$ cat src/rtl/seg_pkg.sv
// Shared constants for the seven-segment scan controller: glyph table (a..g in bits 6..0),
// blank glyph and default digit count.
package seg_pkg;

  localparam int unsigned DEFAULT_DIGITS = 4;

  localparam logic [6:0] SEG_BLANK = 7'h00;

  // Index 0 is the rightmost entry; hex glyphs A, b, C, d, E, F occupy 10..15.
  localparam logic [15:0][6:0] SEG_GLYPHS = {
    7'h47, 7'h4F, 7'h3D, 7'h4E, 7'h1F, 7'h77, 7'h7B, 7'h7F,
    7'h70, 7'h5F, 7'h5B, 7'h33, 7'h79, 7'h6D, 7'h30, 7'h7E
  };

endpackage

$ cat src/rtl/seg_scan_ctrl_if.sv
// Digit data in / display pins out bundle for seg_scan_ctrl. The master drives the
// scan-run enable, load strobe and nibble data; the slave drives the display outputs.
interface seg_scan_ctrl_if import seg_pkg::*; #(
  parameter int unsigned DIGITS = DEFAULT_DIGITS
) ();

  logic                  enable;
  logic                  load;
  logic [4*DIGITS-1:0]   data_in;
  logic [6:0]            seg;
  logic [DIGITS-1:0]     dig_en;
  logic                  frame_done;

  modport master (
    output enable, load, data_in,
    input  seg, dig_en, frame_done
  );

  modport slave (
    input  enable, load, data_in,
    output seg, dig_en, frame_done
  );

endinterface

$ cat src/rtl/seg_hex_decode.sv
// Combinational 4-bit nibble to seven-segment glyph decoder (active-high, a..g in bits 6..0).
module seg_hex_decode import seg_pkg::*; (
  input  logic [3:0] nibble,
  output logic [6:0] glyph
);

  always_comb glyph = SEG_GLYPHS[nibble];

endmodule

$ cat src/rtl/seg_scan_ctrl.sv
// Time-multiplexed seven-segment scan controller with shadow/active digit registers.
// Define SEG_SCAN_LZB_EN to compile in leading-zero blanking.
module seg_scan_ctrl import seg_pkg::*; #(
  parameter int unsigned DIGITS       = DEFAULT_DIGITS,
  parameter int unsigned PRESCALE     = 1000,
  parameter int unsigned BLANK_CYCLES = 2
) (
  input logic            clk,
  input logic            rst,
  seg_scan_ctrl_if.slave bus
);

  localparam int unsigned CntW = $clog2(PRESCALE);
  localparam int unsigned IdxW = $clog2(DIGITS);

  logic [CntW-1:0]     cnt_q, cnt_d;
  logic [IdxW-1:0]     idx_q, idx_d;
  logic [4*DIGITS-1:0] active_q, active_d;
  logic [4*DIGITS-1:0] shadow_q, shadow_d;
  logic                pending_q, pending_d;
  logic [6:0]          seg_q, seg_d;
  logic [DIGITS-1:0]   dig_en_q, dig_en_d;
  logic                frame_done_q, frame_done_d;

  logic                last_cnt, boundary, show;
  logic [3:0]          nibble;
  logic [6:0]          glyph;
  logic [DIGITS-1:0]   lead_zero;

  assign last_cnt = (cnt_q == CntW'(PRESCALE - 1));
  assign boundary = last_cnt && (idx_q == IdxW'(DIGITS - 1));
  assign nibble   = active_q[{idx_q, 2'b00} +: 4];

  seg_hex_decode u_decode (
    .nibble (nibble),
    .glyph  (glyph)
  );

`ifdef SEG_SCAN_LZB_EN
  logic zero_above;
  // Scan from the top digit down; digit 0 is never marked.
  always_comb begin
    lead_zero  = '0;
    zero_above = 1'b1;
    for (int i = DIGITS - 1; i > 0; i--) begin
      zero_above   = zero_above & (active_q[4*i +: 4] == 4'h0);
      lead_zero[i] = zero_above;
    end
  end
`else
  assign lead_zero = '0;
`endif

  assign show = (cnt_q >= CntW'(BLANK_CYCLES)) && !lead_zero[idx_q];

  always_comb begin
    cnt_d        = cnt_q;
    idx_d        = idx_q;
    active_d     = active_q;
    shadow_d     = shadow_q;
    pending_d    = pending_q;
    seg_d        = SEG_BLANK;
    dig_en_d     = '0;
    frame_done_d = 1'b0;

    if (bus.load) begin
      shadow_d  = bus.data_in;
      pending_d = 1'b1;
    end

    if (bus.enable) begin
      cnt_d = last_cnt ? '0 : cnt_q + 1'b1;
      if (last_cnt) begin
        idx_d = (idx_q == IdxW'(DIGITS - 1)) ? '0 : idx_q + 1'b1;
      end
      frame_done_d = boundary;
      if (show) begin
        dig_en_d[idx_q] = 1'b1;
        seg_d           = glyph;
      end
      // Commit only on a real frame wrap; a held boundary while disabled is not a wrap.
      if (boundary) begin
        if (bus.load) begin
          active_d = bus.data_in;
        end else if (pending_q) begin
          active_d = shadow_q;
        end
        pending_d = 1'b0;
      end
    end
  end

  always_ff @(posedge clk or posedge rst) begin
    if (rst) begin
      cnt_q        <= '0;
      idx_q        <= '0;
      active_q     <= '0;
      shadow_q     <= '0;
      pending_q    <= 1'b0;
      seg_q        <= SEG_BLANK;
      dig_en_q     <= '0;
      frame_done_q <= 1'b0;
    end else begin
      cnt_q        <= cnt_d;
      idx_q        <= idx_d;
      active_q     <= active_d;
      shadow_q     <= shadow_d;
      pending_q    <= pending_d;
      seg_q        <= seg_d;
      dig_en_q     <= dig_en_d;
      frame_done_q <= frame_done_d;
    end
  end

  assign bus.seg        = seg_q;
  assign bus.dig_en     = dig_en_q;
  assign bus.frame_done = frame_done_q;

endmodule
$ cat src/flat_wrapper.sv
// flat-port wrapper written by rule: the top's interface ports become plain ports
module seg_scan_ctrl_flat import seg_pkg::*;
#(
  parameter int unsigned DIGITS       = DEFAULT_DIGITS,
  parameter int unsigned PRESCALE     = 1000,
  parameter int unsigned BLANK_CYCLES = 2
)
  (clk, rst, bus_enable, bus_load, bus_data_in, bus_seg, bus_dig_en, bus_frame_done);
  seg_scan_ctrl_if #(.DIGITS(DIGITS)) bus_i ();
  input logic clk;
  input logic rst;
  input wire logic [$bits(bus_i.enable)-1:0] bus_enable;
  input wire logic [$bits(bus_i.load)-1:0] bus_load;
  input wire logic [$bits(bus_i.data_in)-1:0] bus_data_in;
  output wire logic [$bits(bus_i.seg)-1:0] bus_seg;
  output wire logic [$bits(bus_i.dig_en)-1:0] bus_dig_en;
  output wire logic [$bits(bus_i.frame_done)-1:0] bus_frame_done;
  assign bus_i.enable = bus_enable;
  assign bus_i.load = bus_load;
  assign bus_i.data_in = bus_data_in;
  assign bus_seg = bus_i.seg;
  assign bus_dig_en = bus_i.dig_en;
  assign bus_frame_done = bus_i.frame_done;
  seg_scan_ctrl #(.DIGITS(DIGITS), .PRESCALE(PRESCALE), .BLANK_CYCLES(BLANK_CYCLES)) u_core (.clk(clk), .rst(rst), .bus(bus_i));
endmodule
$ cat config.mk
export PLATFORM = ihp-sg13g2
export DESIGN_NAME = seg_scan_ctrl_flat
export DESIGN_NICKNAME = d
export VERILOG_FILES = /design/src/rtl/seg_pkg.sv /design/src/rtl/seg_scan_ctrl_if.sv /design/src/rtl/seg_hex_decode.sv /design/src/rtl/seg_scan_ctrl.sv /design/src/flat_wrapper.sv
export SDC_FILE = /design/constraint.sdc
export NUM_CORES = 1
export LEC_CHECK = 0
export BUFFER_PORTS_ARGS = -buffer_cell sg13g2_buf_1
export CELL_PAD_IN_SITES_DETAIL_PLACEMENT = 0
export CELL_PAD_IN_SITES_GLOBAL_PLACEMENT = 1
export CORE_ASPECT_RATIO = 1.2
export CORE_UTILIZATION = 43
export CTS_CLUSTER_DIAMETER = 80
export DETAILED_ROUTE_END_ITERATION = 7
export PLACE_DENSITY_LB_ADDON = 0.1
export SLEW_MARGIN = 40
export SYNTH_ARGS = -nofsm -noshare
export SYNTH_HDL_FRONTEND = slang
export SYNTH_SLANG_ARGS = --single-unit
$ cat constraint.sdc
create_clock -name clk -period 1.4 [get_ports clk]
set_input_delay 0.21 -clock clk [delete_from_list [all_inputs] [get_ports clk]]
set_output_delay 0.21 -clock clk [all_outputs]
set_load 0.005 [all_outputs]
$ cat ihp-sg13g2_excerpts/config.mk
# From ihp-sg13g2/config.mk (excerpt)
# A value set with ?= is a default, which the design's own settings replace.
export DONT_USE_CELLS += \
sg13g2_lgcp_1 \
sg13g2_sighold \
sg13g2_slgcp_1 \
sg13g2_dfrbp_2
export IO_PLACER_V ?= Metal2
export IO_PLACER_H ?= Metal3
export CORE_MARGIN ?= 17.5
export PLACE_DENSITY ?= 0.65
export MIN_ROUTING_LAYER    ?= Metal2
export MAX_ROUTING_LAYER    ?= Metal5
$ cat ihp-sg13g2_excerpts/tech.lef
# From ihp-sg13g2/lef/sg13g2_tech.lef (excerpt)
LAYER Metal2
  TYPE ROUTING ;
  DIRECTION VERTICAL ;
  PITCH 0.48 ;
  WIDTH 0.20 ;
END Metal2
LAYER Metal3
  TYPE ROUTING ;
  DIRECTION HORIZONTAL ;
  PITCH 0.42 ;
  WIDTH 0.20 ;
END Metal3
LAYER Metal4
  TYPE ROUTING ;
  DIRECTION VERTICAL ;
  PITCH 0.48 ;
  WIDTH 0.20 ;
END Metal4
LAYER Metal5
  TYPE ROUTING ;
  DIRECTION HORIZONTAL ;
  PITCH 0.42 ;
  WIDTH 0.20 ;
END Metal5
# From ihp-sg13g2/lef/sg13g2_stdcell.lef (excerpt)
SITE CoreSite
  CLASS CORE ;
  SIZE 0.48 BY 3.78 ;
END CoreSite
$ cat ihp-sg13g2_excerpts/setRC.tcl
# From ihp-sg13g2/setRC.tcl (excerpt)
# kohm/um and pF/um, for estimates until the routed wires are extracted.
set_layer_rc -layer Metal2 -resistance 2.53519E-03 -capacitance 1.69121E-04
set_layer_rc -layer Metal3 -resistance 1.54329E-03 -capacitance 1.82832E-04
set_layer_rc -layer Metal4 -resistance 6.31424E-04 -capacitance 1.66454E-04
set_layer_rc -layer Metal5 -resistance 6.84051E-04 -capacitance 8.57431E-05
set_wire_rc -signal -resistance 2.07259E-03 -capacitance 1.73072E-04
set_wire_rc -clock -resistance 2.48603E-03 -capacitance 1.44812E-04
$ cat ihp-sg13g2_excerpts/cells.lib
/* Excerpt of the cell library that the flow read, with its values unchanged. It holds, for a
   selection of cell families, the type with the most total area after synthesis (run 1). It also
   covers part of the worst setup path after layout (run 1). Delay tables are given for some arcs of
   that path, cut to the rows and columns near its slews and loads. Where several tables fit an
   arc's edges, the slowest sets its delay; tables that set no delay on this path are left out. The
   other tables are samples, cut to their first index points. Everything else is left out. */
/* ihp-sg13g2/lib/sg13g2_stdcell_typ_1p20V_25C.lib */
library (sg13g2_stdcell_typ_1p20V_25C) {
  delay_model : table_lookup;
  capacitive_load_unit (1,pf);
  leakage_power_unit : "1pW";
  time_unit : "1ns";
  voltage_unit : "1V";
  nom_temperature : 25;
  nom_voltage : 1.2;
  operating_conditions (sg13g2_stdcell_typ_1p20V_25C) {
    process : 1;
    temperature : 25;
    voltage : 1.2;
  }
  lu_table_template (TIMING_DELAY_7x7ds1) {
    variable_1 : input_net_transition;
    variable_2 : total_output_net_capacitance;
  }
  power_lut_template (passive_POWER_7x1ds1) {
    variable_1 : input_transition_time;
  }
  cell (sg13g2_a221oi_1) {
    area : 14.5152;
    cell_leakage_power : 157.856;
    pin (Y) {
      direction : "output";
      function : "!((A1*A2)+(B1*B2)+C1)";
      max_capacitance : 0.3;
    }
    pin (A1) {
      direction : "input";
      capacitance : 0.00296655;
    }
    pin (A2) {
      direction : "input";
      capacitance : 0.00300247;
    }
    pin (B1) {
      direction : "input";
      capacitance : 0.00292453;
    }
    pin (B2) {
      direction : "input";
      capacitance : 0.00302059;
    }
    pin (C1) {
      direction : "input";
      capacitance : 0.0028559;
    }
  }
  cell (sg13g2_buf_1) {
    area : 7.2576;
    pin (X) {
      direction : "output";
      function : "A";
      max_capacitance : 0.3;
      timing () {
        related_pin : "A";
        timing_sense : positive_unate;
        timing_type : combinational;
        cell_rise (TIMING_DELAY_7x7ds1) {
          index_1 ("0.0966, 0.174");
          index_2 ("0.0234, 0.039, 0.0648, 0.108");
          values ( \
            "0.149228, 0.192875, 0.26469, 0.385024", \
            "0.170779, 0.214343, 0.286279, 0.406452" \
          );
        }
      }
    }
    pin (A) {
      direction : "input";
      capacitance : 0.00226339;
    }
  }
  cell (sg13g2_dfrbpq_1) {
    area : 48.9888;
    cell_leakage_power : 510.516;
    pin (Q) {
      direction : "output";
      function : "IQ";
      max_capacitance : 0.3;
      timing () {
        related_pin : "CLK";
        timing_sense : non_unate;
        timing_type : rising_edge;
        cell_rise (TIMING_DELAY_7x7ds1) {
          index_1 ("0.0186, 0.0966, 0.174");
          index_2 ("0.001, 0.0234, 0.039");
          values ( \
            "0.156312, 0.221556, 0.264872", \
            "0.193883, 0.259702, 0.303134", \
            "0.219552, 0.28525, 0.328671" \
          );
        }
      }
    }
    pin (CLK) {
      direction : "input";
      capacitance : 0.00276968;
      internal_power () {
        rise_power (passive_POWER_7x1ds1) {
          index_1 ("0.0186, 0.0966");
          values ( \
            "0.0110468, 0.0106605" \
          );
        }
      }
    }
    pin (D) {
      direction : "input";
      capacitance : 0.00141962;
    }
    pin (RESET_B) {
      direction : "input";
      capacitance : 0.00508666;
    }
    ff (IQ,IQN) {
      clear : "RESET_B'";
      clocked_on : "CLK";
      next_state : "D";
    }
  }
  cell (sg13g2_mux2_1) {
    area : 18.144;
    cell_leakage_power : 246.339;
    pin (X) {
      direction : "output";
      function : "(!S*A0)+(S*A1)";
      max_capacitance : 0.3;
    }
    pin (A0) {
      direction : "input";
      capacitance : 0.00278055;
    }
    pin (A1) {
      direction : "input";
      capacitance : 0.00288461;
    }
    pin (S) {
      direction : "input";
      capacitance : 0.00505031;
    }
  }
  cell (sg13g2_mux2_2) {
    area : 19.9584;
    pin (X) {
      direction : "output";
      function : "(!S*A0)+(S*A1)";
      max_capacitance : 0.6;
      timing () {
        related_pin : "S";
        timing_sense : negative_unate;
        timing_type : combinational;
        when : "(A0 * !A1)";
        cell_fall (TIMING_DELAY_7x7ds1) {
          index_1 ("0.174, 0.3294");
          index_2 ("0.001, 0.0468, 0.078");
          values ( \
            "0.214624, 0.293276, 0.331283", \
            "0.245266, 0.323874, 0.36169" \
          );
        }
      }
    }
    pin (A0) {
      direction : "input";
      capacitance : 0.00277208;
    }
    pin (A1) {
      direction : "input";
      capacitance : 0.00287527;
    }
    pin (S) {
      direction : "input";
      capacitance : 0.00504218;
    }
  }
  cell (sg13g2_nand3_1) {
    area : 9.072;
    pin (Y) {
      direction : "output";
      function : "!(A*B*C)";
      max_capacitance : 0.3;
      timing () {
        related_pin : "C";
        timing_sense : negative_unate;
        timing_type : combinational;
        cell_fall (TIMING_DELAY_7x7ds1) {
          index_1 ("0.0186, 0.0966, 0.174");
          index_2 ("0.001, 0.0234");
          values ( \
            "0.0571511, 0.192513", \
            "0.0828929, 0.223763", \
            "0.099889, 0.250183" \
          );
        }
      }
    }
    pin (A) {
      direction : "input";
      capacitance : 0.00287977;
    }
    pin (B) {
      direction : "input";
      capacitance : 0.00300949;
    }
    pin (C) {
      direction : "input";
      capacitance : 0.00297917;
    }
  }
  cell (sg13g2_nor2_1) {
    area : 7.2576;
    cell_leakage_power : 82.9235;
    pin (Y) {
      direction : "output";
      function : "!(A+B)";
      max_capacitance : 0.3;
    }
    pin (A) {
      direction : "input";
      capacitance : 0.00304068;
    }
    pin (B) {
      direction : "input";
      capacitance : 0.00291906;
    }
  }
  cell (sg13g2_nor4_2) {
    area : 21.7728;
    pin (Y) {
      direction : "output";
      function : "!(A+B+C+D)";
      max_capacitance : 0.6;
      timing () {
        related_pin : "C";
        timing_sense : negative_unate;
        timing_type : combinational;
        cell_rise (TIMING_DELAY_7x7ds1) {
          index_1 ("0.0186, 0.0966, 0.174");
          index_2 ("0.001, 0.0468, 0.078");
          values ( \
            "0.0914896, 0.366506, 0.550948", \
            "0.115165, 0.392629, 0.577629", \
            "0.13108, 0.416917, 0.602156" \
          );
        }
      }
    }
    pin (A) {
      direction : "input";
      capacitance : 0.00575888;
    }
    pin (B) {
      direction : "input";
      capacitance : 0.00571716;
    }
    pin (C) {
      direction : "input";
      capacitance : 0.00567206;
    }
    pin (D) {
      direction : "input";
      capacitance : 0.00553397;
    }
  }
  cell (sg13g2_xnor2_1) {
    area : 14.5152;
    cell_leakage_power : 194.767;
    pin (Y) {
      direction : "output";
      function : "!(A^B)";
      max_capacitance : 0.3;
    }
    pin (A) {
      direction : "input";
      capacitance : 0.00562179;
    }
    pin (B) {
      direction : "input";
      capacitance : 0.00508831;
    }
  }
}
After elaboration in Yosys (flattened, before gate mapping)
Memory sizes are Yosys's and may differ from the RTL's.
Index checks and enable logic that the tools add are counted.
W data, S select, Z words.
{ "totals": {"regBits": 57, "romBits": 112, "out_inout_bits": 12, "wordCells": 42, "memories": 1} }
{ "memory_table": {"columns": ["memory", "words", "word_bits", "read_ports", "rd_ports_with_merged_regs", "wr", "line", "source"], "rows": [
  ["(no name shown)", 16, 7, 1, 0, 0, "seg_hex_decode.sv:7", "always_comb glyph = SEG_GLYPHS[nibble];"]
]} }
{ "classes": {"n_addsub": 2, "n_lt_le_gt_ge": 4, "n_eq_ne": 2, "n_shift": 1, "n_mux": 17, "reduce_logical": 7} }
{ "ops": {"columns": ["op", "n"], "rows": [
  ["$mux W16", 2],
  ["$mux W7", 3],
  ["$shiftx A16 B5 Y4", 1],
  ["$add A10 B1 Y10 const B", 1],
  ["$eq A10 B10 Y1 const B", 1],
  ["$ge A10 B2 Y1 const B", 1],
  ["$mux W10", 1],
  ["$mux W4", 2],
  ["$mux W1", 6],
  ["$lt A4 B5 Y1 const B", 1],
  ["$logic_and A1 B1 Y1", 3],
  ["$lt A2 B3 Y1 const B", 1],
  ["$reduce_and A3 Y1", 1],
  ["$add A2 B1 Y2 const B", 1],
  ["$bmux W1 S2", 1],
  ["$demux W1 S2", 1],
  ["$eq A2 B2 Y1 const B", 1],
  ["$ge A2 B1 Y1 const B", 1],
  ["$mux W2", 1],
  ["$reduce_and A2 Y1", 1],
  ["$reduce_bool A2 Y1", 1],
  ["$logic_not A1 Y1", 1]
]} }

Longest topological paths before layout
Gate-level depths: netlist (run 1).
{ "depth": {"depth_word": 6, "depth_mapped": 6} }

Hierarchy
From an unflattened synthesis (run 1), not the netlist that was laid out.
{ "unflattened": {"cells_unflattened": 204, "area_unflattened_um2": 4659.2} }
{ "modules_own_cells": {"columns": ["mod", "n_inst", "cells_each", "area_per_inst_um2"], "rows": [
  ["seg_scan_ctrl", 1, 171, 4327.3],
  ["seg_hex_decode", 1, 33, 331.9]
]} }

Worst setup path after synthesis (run 1)
No wires, ideal clock.
{ "synth_path": {"path_type": "reg-to-reg", "start": "reg u_core.cnt_q[1]", "end": "reg u_core.active_q[0]", "setup_time_ns": 0.122, "arrival_time_ns": 1.311, "t_required_ns": 1.278, "path_slack_ns": -0.033, "path_stages_with_launch": 7, "path_buffers": 2, "period_less_slack_ns": 1.433, "cell_sequence": "dfrbpq_1 > and4_1 > buf_8 > nand3_1 > nor4_2 > buf_8 > mux2_1"} }
{ "synth_between": {"elab_chain_len": 3} }
{ "synth_lines": {"columns": ["element", "line", "source"], "rows": [
  ["start, declared", "seg_scan_ctrl.sv:16", "logic [CntW-1:0] cnt_q, cnt_d;"],
  ["start signal, assigned", "seg_scan_ctrl.sv:104", "cnt_q <= cnt_d;"],
  ["$eq A10 B10 Y1", "seg_scan_ctrl.sv:30", "assign last_cnt = (cnt_q == CntW'(PRESCALE - 1));"],
  ["$logic_and A1 B1 Y1", "seg_scan_ctrl.sv:31", "assign boundary = last_cnt && (idx_q == IdxW'(DIGITS - 1));"],
  ["$reduce_and A3 Y1 (no source line)", null, null],
  ["end signal, assigned", "seg_scan_ctrl.sv:106", "active_q <= active_d;"],
  ["end, declared", "seg_scan_ctrl.sv:18", "logic [4*DIGITS-1:0] active_q, active_d;"]
]} }
No other way between the ends.
A chain may end at the register's enable or synchronous reset.

Final worst setup path (run 1)
{ "layout_path": {"start": "reg u_core.cnt_q[5]", "end": "reg u_core.active_q[15]"} }
Same word-level chain as after synthesis.

The excerpt's cells in the synthesized netlist (run 1)
{ "synth_cells_by_type": {"columns": ["lib_cell", "n", "total_area_um2"], "rows": [
  ["dfrbpq_1", 57, 2792.4],
  ["mux2_1", 27, 489.9],
  ["mux2_2", 6, 119.8],
  ["nor2_1", 15, 108.9],
  ["a221oi_1", 7, 101.6],
  ["xnor2_1", 6, 87.1],
  ["nand3_1", 5, 45.4],
  ["nor4_2", 1, 21.8],
  ["buf_1", 2, 14.5],
  ["other types (20)", 63, 753.0],
  ["total", 189, 4534.2]
]} }

Worst setup path after layout (run 1), arc by arc
Loads are pin plus wire capacitance. Wire resistance can move a delay away from a plain table lookup.
{ "layout_path_start": {"path_type": "reg-to-reg", "launch_clk_at_ns": 0.3255} }
{ "layout_arcs": {"columns": ["lib_cell", "pins", "edge_in_out", "input_wire_delay_ns", "in_slew_ns", "fanout", "load_cap_pF", "arc_delay_ns", "out_arrival_ns"], "rows": [
  ["dfrbpq_1", "CLK->Q", "rise->rise", 0.0000, 0.0319, 5, 0.0231, 0.2269, 0.5524],
  ["and3_2", "A->X", "rise->rise", 0.0003, 0.0999, 4, 0.0175, 0.1800, 0.7328],
  ["nand3_1", "C->Y", "rise->fall", 0.0002, 0.0606, 2, 0.0098, 0.1254, 0.8584],
  ["nor4_2", "C->Y", "fall->rise", 0.0001, 0.1100, 2, 0.0081, 0.1611, 1.0196],
  ["buf_1", "A->X", "rise->rise", 0.0001, 0.1333, 8, 0.0520, 0.2388, 1.2585],
  ["mux2_2", "S->X", "rise->fall", 0.0007, 0.2163, 1, 0.0036, 0.2275, 1.4867]
]} }
{ "layout_capture": {"arrival_time_ns": 1.4867, "t_required_ns": 1.6115, "path_slack_ns": 0.1248} }

==> flow_summary.yaml, run 1 <==
run_status:
  violations: "fanout limit"
  outcome: "finished with violations"
placement:
  routabilityCongestion: 0.488
  hpwl_mm: 5.23
  placedCellCount: 235
  dpl_worst_slack_ns: 0.0762
  port_buffers: 31
floorplanning:
  nWellTaps: 0
  ios: 32
  dieArea_um2: 19000
  initial_utilization: 0.444
  fp.dieW_um: 129
  row_count: 29
  die_h_um: 147
  coreArea_um2: 10200
synthesis:
  syn_inst: 189
  ys_ff_latch: 57
  ys_types: 29
  syn-cell-area_um2: 4530
  synth.largest_area_cell: "dfrbpq_1"
  synthTopCellsByArea: "dfrbpq_1 62%, mux2_1 11%, mux4_1 3.4%"
  ys_seq_area_frac: 0.616
  synth_top_area_share: 0.616
  syn-num-nets: 209
  synthFlopType: "dfrbpq_1"
  yosys_warnings: 1
  synth.avg_cell_area_um2: 24.0
timing:
  rsz0062_at_grt: "false"
  min_period_ns: 1.28
  slew_violations: 0
  fin_skew_ns: 0.00646
  finalSetupViolCount: 0
  hold_viol_final: 0
  tightest_slew_ns: 0.267
  fmax_mhz: 784
  drv_fanout: 1
  hold_ws_ns: 0.0893
  slew_headroom: 0.894
  setup_slack_ns: 0.125
  final.period_utilization: 0.911
drt:
  wl_metal2_mm: 3.88
  routed_wl_mm: 6.98
  highest_layer: "Metal4"
  drt-pass1-iter-count: 4
  avgViaCountPerCell: 6.16
  drt_iter0_markers: 115
  drc_errors: 0
  ant_nets: 0
  wl_metal4_um: 157
  vias: 1615
  wl_per_cell_um: 26.6
  route.metal3.wl_mm: 2.94
setup_path:
  worstSetupPathType: "reg2reg"
  crit_arrival_ns: 1.49
  cp.required_ns: 1.61
  endpoint_kind: "register"
  r2r_start: "u_core.cnt_q[5]"
  critPathLaunchType: "register"
  worstRegToRegCells: 5
  r2r-end: "u_core.active_q[15]"
  r2r_setup_slack_ns: 0.12
  crit_fanout: 8
cts:
  clock-root-buffer: "buf_4"
  path_clk_slew_ns: 0.03
  cts_hold_buffers: 0
  numCtsBuffers: 17
  clk_latency_ns: 0.33
  htreeDepth: 4
  cts_tree: "done"
  cts_sinks: 57
  clockBufferDepth: 2
cells_and_area:
  fill_cells: 567
  finalNetCount: 277
  drive_gt1_frac: 0.115
  area_growth_pct: 16.1
  final_cell_count_no_fill: 262
  num_antenna_cells: 0
  post-route-util: 0.516
worst_hold_path:
  holdCritStartpoint: "bus_data_in[13]"
  whs_endpoint: "u_core.shadow_q[13]"
  min_path_cells: 2
  hold_class: "in2reg"
power:
  p_leak_nw: 340
  powerDensity_nw_per_um2: 770
  ir_drop_uv: 8470
grt:
  grt_max_degree: 17
  grt_pass1_vias: 1688
  antenna_found_initial: 0
  grt_pass1_wl_mm: 11.3
  grtUsageTotal: 0.0557
  grt_overflow: 0
flow_run:
  drv_cap: 0
## cell type report
type / instances / area (um^2) / share of cell area
Clock buffer: 17 / 392 / 0.0745
Multi-Input combinational cell: 116 / 1570 / 0.299
Clock inverter: 7 / 38.1 / 0.00724
Inverter: 8 / 45.4 / 0.00862
Timing Repair Buffer: 57 / 421 / 0.0800
Sequential cell: 57 / 2790 / 0.531
## power breakdown
part	total, W	internal, W	switching (W)
Clock	0.00135	0.000873	0.000472
Combinational	0.000284	0.000138	0.000146
Sequential	0.00242	0.00236	0.0000610
## kinds of logic after synthesis
family,Yosys count,synth area share
AOI/OAI and AO/OA,17,0.0440
DFF,57,0.616
and+or+nand+nor,51,0.100
muxes,37,0.168
buffers and inverters,16,0.0368
xor gates and xnor gates,11,0.0352
## state kept, by name, summed over array words and instances, names as in the netlist
signal	flops
u_core.active_q	16
u_core.bus.seg	7
u_core.pending_q	1
u_core.idx_q	2
u_core.bus.frame_done	1
u_core.bus.dig_en	4
u_core.shadow_q	16
u_core.cnt_q	10
## critical path, stage by stage, from the launching register on
cell and delay, ns:
dfrbpq_1 0.23, and3_2 0.18, nand3_1 0.13, nor4_2 0.16
buf_1 0.24, mux2_2 0.23
## layer usage
layer	vias to the layer above	GRT usage
Metal5	-	0
Metal4	0	0
Metal3	26	0.0842
Metal2	721	0.145
Metal1	868	-
## what timing repair did
item	4_1_cts	5_1_grt
endpoints found under the setup margin	0	1
resized for setup	0	0
setup buffers	0	3
## Yosys cell counts (3+ instances only)
cell type,n
mux2_1,27
buf_8,3
nand4_1,3
nor2_1,15
nand2_1,8
xnor2_1,6
nor2b_1,3
mux4_1,4
o21ai_1,6
nand3_1,5
mux2_2,6
xor2_1,5
nor3_1,6
a221oi_1,7
inv_1,8
nand2b_1,4
dfrbpq_1,57
## cells in the final DEF, fill, tap and decap left out
master / instances
a21o_1: 2
a21oi_1: 2
a221oi_1: 7
and2_1: 1
and3_2: 1
and4_1: 1
buf_1: 53
buf_2: 4
buf_4: 1
buf_8: 16
dfrbpq_1: 57
inv_1: 14
inv_2: 1
mux2_1: 27
mux2_2: 6
mux4_1: 4
nand2_1: 8
nand2b_1: 4
nand3_1: 5
nand4_1: 3
nor2_1: 15
nor2b_1: 3
nor3_1: 6
nor4_1: 1
nor4_2: 1
o21ai_1: 6
or2_1: 1
or3_1: 1
xnor2_1: 6
xor2_1: 5
## per-stage QoR
stage | power (W) | TNS [ns] | area, um^2
after floorplan | 0.00264 | -0.181 | 4540
after global placement | 0.00272 | 0 | 4810
after detailed placement | 0.00273 | 0 | 4810
after CTS | 0.00408 | 0 | 5240
after global routing | 0.00422 | 0 | 5260
final | 0.00405 | 0 | 5260
## worst max path at each step
stage,from,endpoint,slack (ns),cells past startpoint
global placement,bus_enable,u_core.active_q[13],0.10,6
global route,u_core.idx_q[0],u_core.bus.seg[3],0.03,5
CTS,u_core.idx_q[1],u_core.bus.seg[1],0.07,5
detailed placement,bus_enable,u_core.active_q[11],0.08,6
finish,u_core.cnt_q[5],u_core.active_q[15],0.12,5
floorplan,bus_enable,u_core.active_q[0],-0.02,6
No activity file was read; power rests on OpenSTA's default activity.
==> run 2: changes to the inputs <==
- BUFFER_PORTS_ARGS: -buffer_cell sg13g2_buf_1 -> -buffer_cell sg13g2_buf_2
==> flow_summary.yaml, run 2 (same netlist as run 1, synthesis figures left out) <==
worst_hold_path:
  whs_endpoint: "u_core.cnt_q[0]"
  hold_class: "in2reg"
  min_path_cells: 2
  holdCritStartpoint: "bus_enable"
cts:
  cts_tree: "done"
  htreeDepth: 4
  numCtsBuffers: 17
  path_clk_slew_ns: 0.03
  clock-root-buffer: "buf_4"
  clk_latency_ns: 0.33
  clockBufferDepth: 2
  cts_sinks: 57
  cts_setup_buffers: 0
power:
  p_int_w: 0.00338
  powerDensity_nw_per_um2: 766
  ir_drop_uv: 5030
  finalPower_w: 0.00405
  p_clk_frac: 0.331
  switchingPower_w: 0.000676
  combPwrFrac: 0.067
  switching_share: 0.167
  power_frac_seq: 0.602
  p_leak_nw: 338
timing:
  rsz0062_at_grt: "false"
  fin_skew_ns: 0.00531
  finalSetupViolCount: 0
  hold_viol_final: 0
  slew_violations: 0
  hold_ws_ns: 0.0572
  min_period_ns: 1.28
  tightest_slew_ns: 0.258
  tns_ns: 0
  fmax_mhz: 782
  drv_fanout: 1
  final.period_utilization: 0.913
  slew_headroom: 0.897
grt:
  grt_max_degree: 17
  antenna_found_initial: 0
  grtUsageTotal: 0.0552
  grt_pass1_vias: 1747
  grt_pass1_wl_mm: 11.2
  grt_overflow: 0
run_status:
  violations: "fanout limit"
  outcome: "finished with violations"
placement:
  routabilityCongestion: 0.486
  placed_area_um2: 4860
  hpwl_mm: 5.16
  port_buffers: 31
drt:
  vias: 1593
  drt-pass1-iter-count: 4
  drc_errors: 0
  avgViaCountPerCell: 6.17
  ant_nets: 0
  wl_per_cell_um: 26.7
  drt_iter0_markers: 71
  routed_wl_mm: 6.88
floorplanning:
  dieArea_um2: 19000
  ios: 32
  row_count: 29
  initial_utilization: 0.444
  die_h_um: 147
  nWellTaps: 0
  coreArea_um2: 10200
  fp.dieW_um: 129
setup_path:
  critPathLaunchType: "register"
  worstRegToRegCells: 5
  cp.required_ns: 1.59
  startpoint: "u_core.idx_q[0]"
  crit_fanout: 6
  worstSetupPathType: "reg2reg"
  r2r_start: "u_core.idx_q[0]"
  r2r_setup_slack_ns: 0.12
  endpoint_kind: "register"
  crit_arrival_ns: 1.47
  r2r-end: "u_core.bus.seg[5]"
cells_and_area:
  layout_common_cells: "56 x dfrbpq_1, 34 x buf_2, 27 x mux2_1"
  drive_gt1_frac: 0.236
  post-route-util: 0.518
  postLayoutCellArea_um2: 5290
  finalNetCount: 273
  fill_cells: 571
  num_antenna_cells: 0
  area_growth_pct: 16.7
  layout.cells.most_common: "dfrbpq_1"
  top_regs: "u_core.active_q: 16 flops, u_core.shadow_q: 16 flops, u_core.cnt_q: 10 flops"
flow_run:
  drv_cap: 0
-- run 2: cell count changes in the layout (fill, tap and decap cells not counted) --
cell and change:
buf_2 +30, dfrbpq_1 -1, buf_1 -34, dfrbpq_2 +1
-- run 2: power groups by stage --
| stage | registers, W | clock network [W] | logic [W] |
|---|---|---|---|
| 2_1_floorplan | 0.00245 | 0 | 0.000194 |
| 3_3_place_gp | 0.00245 | 0 | 0.000265 |
| 3_5_place_dp | 0.00246 | 0 | 0.000271 |
| 4_1_cts | 0.00244 | 0.00137 | 0.000273 |
| 5_1_grt | 0.00246 | 0.00144 | 0.000305 |
| 6_report | 0.00244 | 0.00134 | 0.000270 |
-- run 2: worst max-delay path by stage --
stage,end,slack [ns]
after floorplan,u_core.active_q[0],-0.02
after global placement,u_core.active_q[13],0.09
after detailed placement,u_core.active_q[12],0.08
after CTS,u_core.active_q[13],0.09
after global routing,u_core.bus.seg[5],0.01
final,u_core.bus.seg[5],0.12
-- run 2: final cells by class --
type	instances	area, um^2	area share
clock buffers	17	392	0.0741
repair buffers	53	446	0.0844
flip-flops and latches	57	2790	0.528
clock inverters	7	38.1	0.00720
multi-input cells	116	1570	0.298
inverters	8	45.4	0.00857
-- run 2: per-layer routing --
metal	wire [um]	GRT usage	up-vias
Metal1	-	-	856
Metal2	3850	0.139	725
Metal3	2990	0.0871	12
Metal4	47	0	0
Metal5	0	0	-
-- run 2: timing repair --
action                                  4_1_cts  5_1_grt
hold buffers                                  0        0
resized for setup                             0        2
endpoints found under the setup margin        0        9
-- run 2: stage by stage --
| step | setup WS (ns) | cells |
|---|---|---|
| 2_1_floorplan | -0.0181 | 189 |
| 3_3_place_gp | 0.0950 | 234 |
| 3_5_place_dp | 0.0760 | 234 |
| 4_1_cts | 0.0946 | 258 |
| 5_1_grt | 0.0118 | 258 |
| 6_report | 0.122 | 258 |
-- run 2: worst max-delay path: stages (launching register included) --
cell	delay, ns
dfrbpq_1	0.32
mux4_1	0.35
buf_1	0.14
nand2_1	0.10
o21ai_1	0.07
a221oi_1	0.15
==> run 3: changes to the inputs <==
- CORE_UTILIZATION: 43 -> 50
- SKIP_LAST_GASP: default -> 1
- clock period: 1.4 -> 1.57 ns (I/O delays scaled with it)
==> flow_summary.yaml, run 3 (same netlist as run 1, synthesis figures left out) <==
timing:
  tightest_slew_ns: 0.273
  hold_ws_ns: 0.0766
  slew_violations: 0
  fin_skew_ns: 0.00292
  slew_headroom: 0.891
  rsz0062_at_grt: "false"
  min_period_ns: 1.33
  drv_fanout: 1
  finalSetupViolCount: 0
  final.period_utilization: 0.847
  tns_ns: 0
  fmax_mhz: 752
  hold_viol_final: 0
cts:
  clockBufferDepth: 2
  cts_setup_buffers: 0
  clock-root-buffer: "buf_4"
  cts_hold_buffers: 0
  htreeDepth: 4
  cts_resized: 0
  cts_sinks: 57
  cts_tree: "done"
  numCtsBuffers: 17
  clk_latency_ns: 0.33
  path_clk_slew_ns: 0.03
floorplanning:
  nWellTaps: 0
  coreArea_um2: 8820
  initial_utilization: 0.514
  row_count: 27
  dieArea_um2: 17000
  ios: 32
  die_h_um: 139
  fp.dieW_um: 122
setup_path:
  endpoint_kind: "register"
  critPathLaunchType: "register"
  crit_fanout: 8
  crit_arrival_ns: 1.51
  cp.required_ns: 1.75
  crit_chain: "mux4_1 -> buf_1 -> inv_1 -> nor2_1 -> a221oi_1"
  cp_slowest_cell: "dfrbpq_1"
  crit_buf_inv: 2
  critical-path-max-stage-delay_ns: 0.33
  cp_top_family: "flip-flops"
  worstSetupPathType: "reg2reg"
run_status:
  violations: "fanout limit"
  outcome: "finished with violations"
placement:
  placedCellCount: 231
  routabilityCongestion: 0.481
  port_buffers: 31
  hpwl_mm: 5.06
cells_and_area:
  finalNetCount: 270
  drive_gt1_frac: 0.220
  post-route-util: 0.597
  layout.cells.most_common: "dfrbpq_1"
  top_regs: "u_core.active_q: 16 flops, u_core.shadow_q: 16 flops, u_core.cnt_q: 10 flops"
  area_growth_pct: 16.0
  final_cell_count_no_fill: 255
  num_antenna_cells: 0
  layout_common_cells: "57 x dfrbpq_1, 31 x buf_2, 27 x mux2_1"
drt:
  wl_metal4_um: 84
  wl_metal2_mm: 3.78
  avgViaCountPerCell: 6.19
  wl_per_cell_um: 26.5
  routed_wl_mm: 6.75
  route.metal3.wl_mm: 2.89
  drt-pass1-iter-count: 4
  drt_iter0_markers: 77
  vias: 1579
  drc_errors: 0
  ant_nets: 0
grt:
  grt_max_degree: 17
  grt_pass1_vias: 1760
  antenna_found_initial: 0
  grtUsageTotal: 0.0614
  grt_pass1_wl_mm: 11.2
  grt_overflow: 0
power:
  ir_drop_uv: 4150
  p_leak_nw: 255
  finalPower_w: 0.00360
  powerDensity_nw_per_um2: 685
flow_run:
  drv_cap: 0
worst_hold_path:
  hold_class: "in2reg"
==> run 3: final cells by class <==
class / count / area, um^2
clock inverter: 7 / 38.1
sequential: 57 / 2790
multi-input combinational: 116 / 1570
fill: 457 / 3560
inverter: 8 / 43.5
clock buffer: 17 / 392
timing repair buffer: 50 / 419
==> run 3: path summary, 6_finish.rpt <==
path | startpoint | end | slack [ns] | cells after the start
worst min-delay path | bus_enable | u_core.cnt_q[0] | 0.08 | 2
min in group asynchronous | rst | u_core.shadow_q[1] | 0.26 | 2
worst max-delay path | u_core.idx_q[1] | u_core.bus.seg[4] | 0.24 | 5
worst max register to register | u_core.idx_q[1] | u_core.bus.seg[4] | 0.24 | 5
max in group asynchronous | rst | u_core.cnt_q[1] | 0.86 | 4
worst min register to register | u_core.cnt_q[0] | u_core.cnt_q[0] | 0.30 | 1
==> run 3: through the flow <==
stage	setup slack (ns)	instance area, um^2
final	0.240	5260
after global routing	0.123	5260
after CTS	0.239	5260
after detailed placement	0.188	4830
after global placement	0.214	4830
after floorplan	0.121	4530
==> run 3: metal layers <==
metal | GRT usage | part of all wire | vias to the layer above
Metal1 | - | - | 851
Metal2 | 0.158 | 0.56 | 709
Metal3 | 0.0937 | 0.43 | 19
Metal4 | 0 | 0.012 | 0
Metal5 | 0 | 0 | -
==> run 3: power by group <==
part	switching (W)	internal, W
Sequential	0.0000821	0.00211
Clock	0.000417	0.000779
Combinational	0.0000997	0.000120
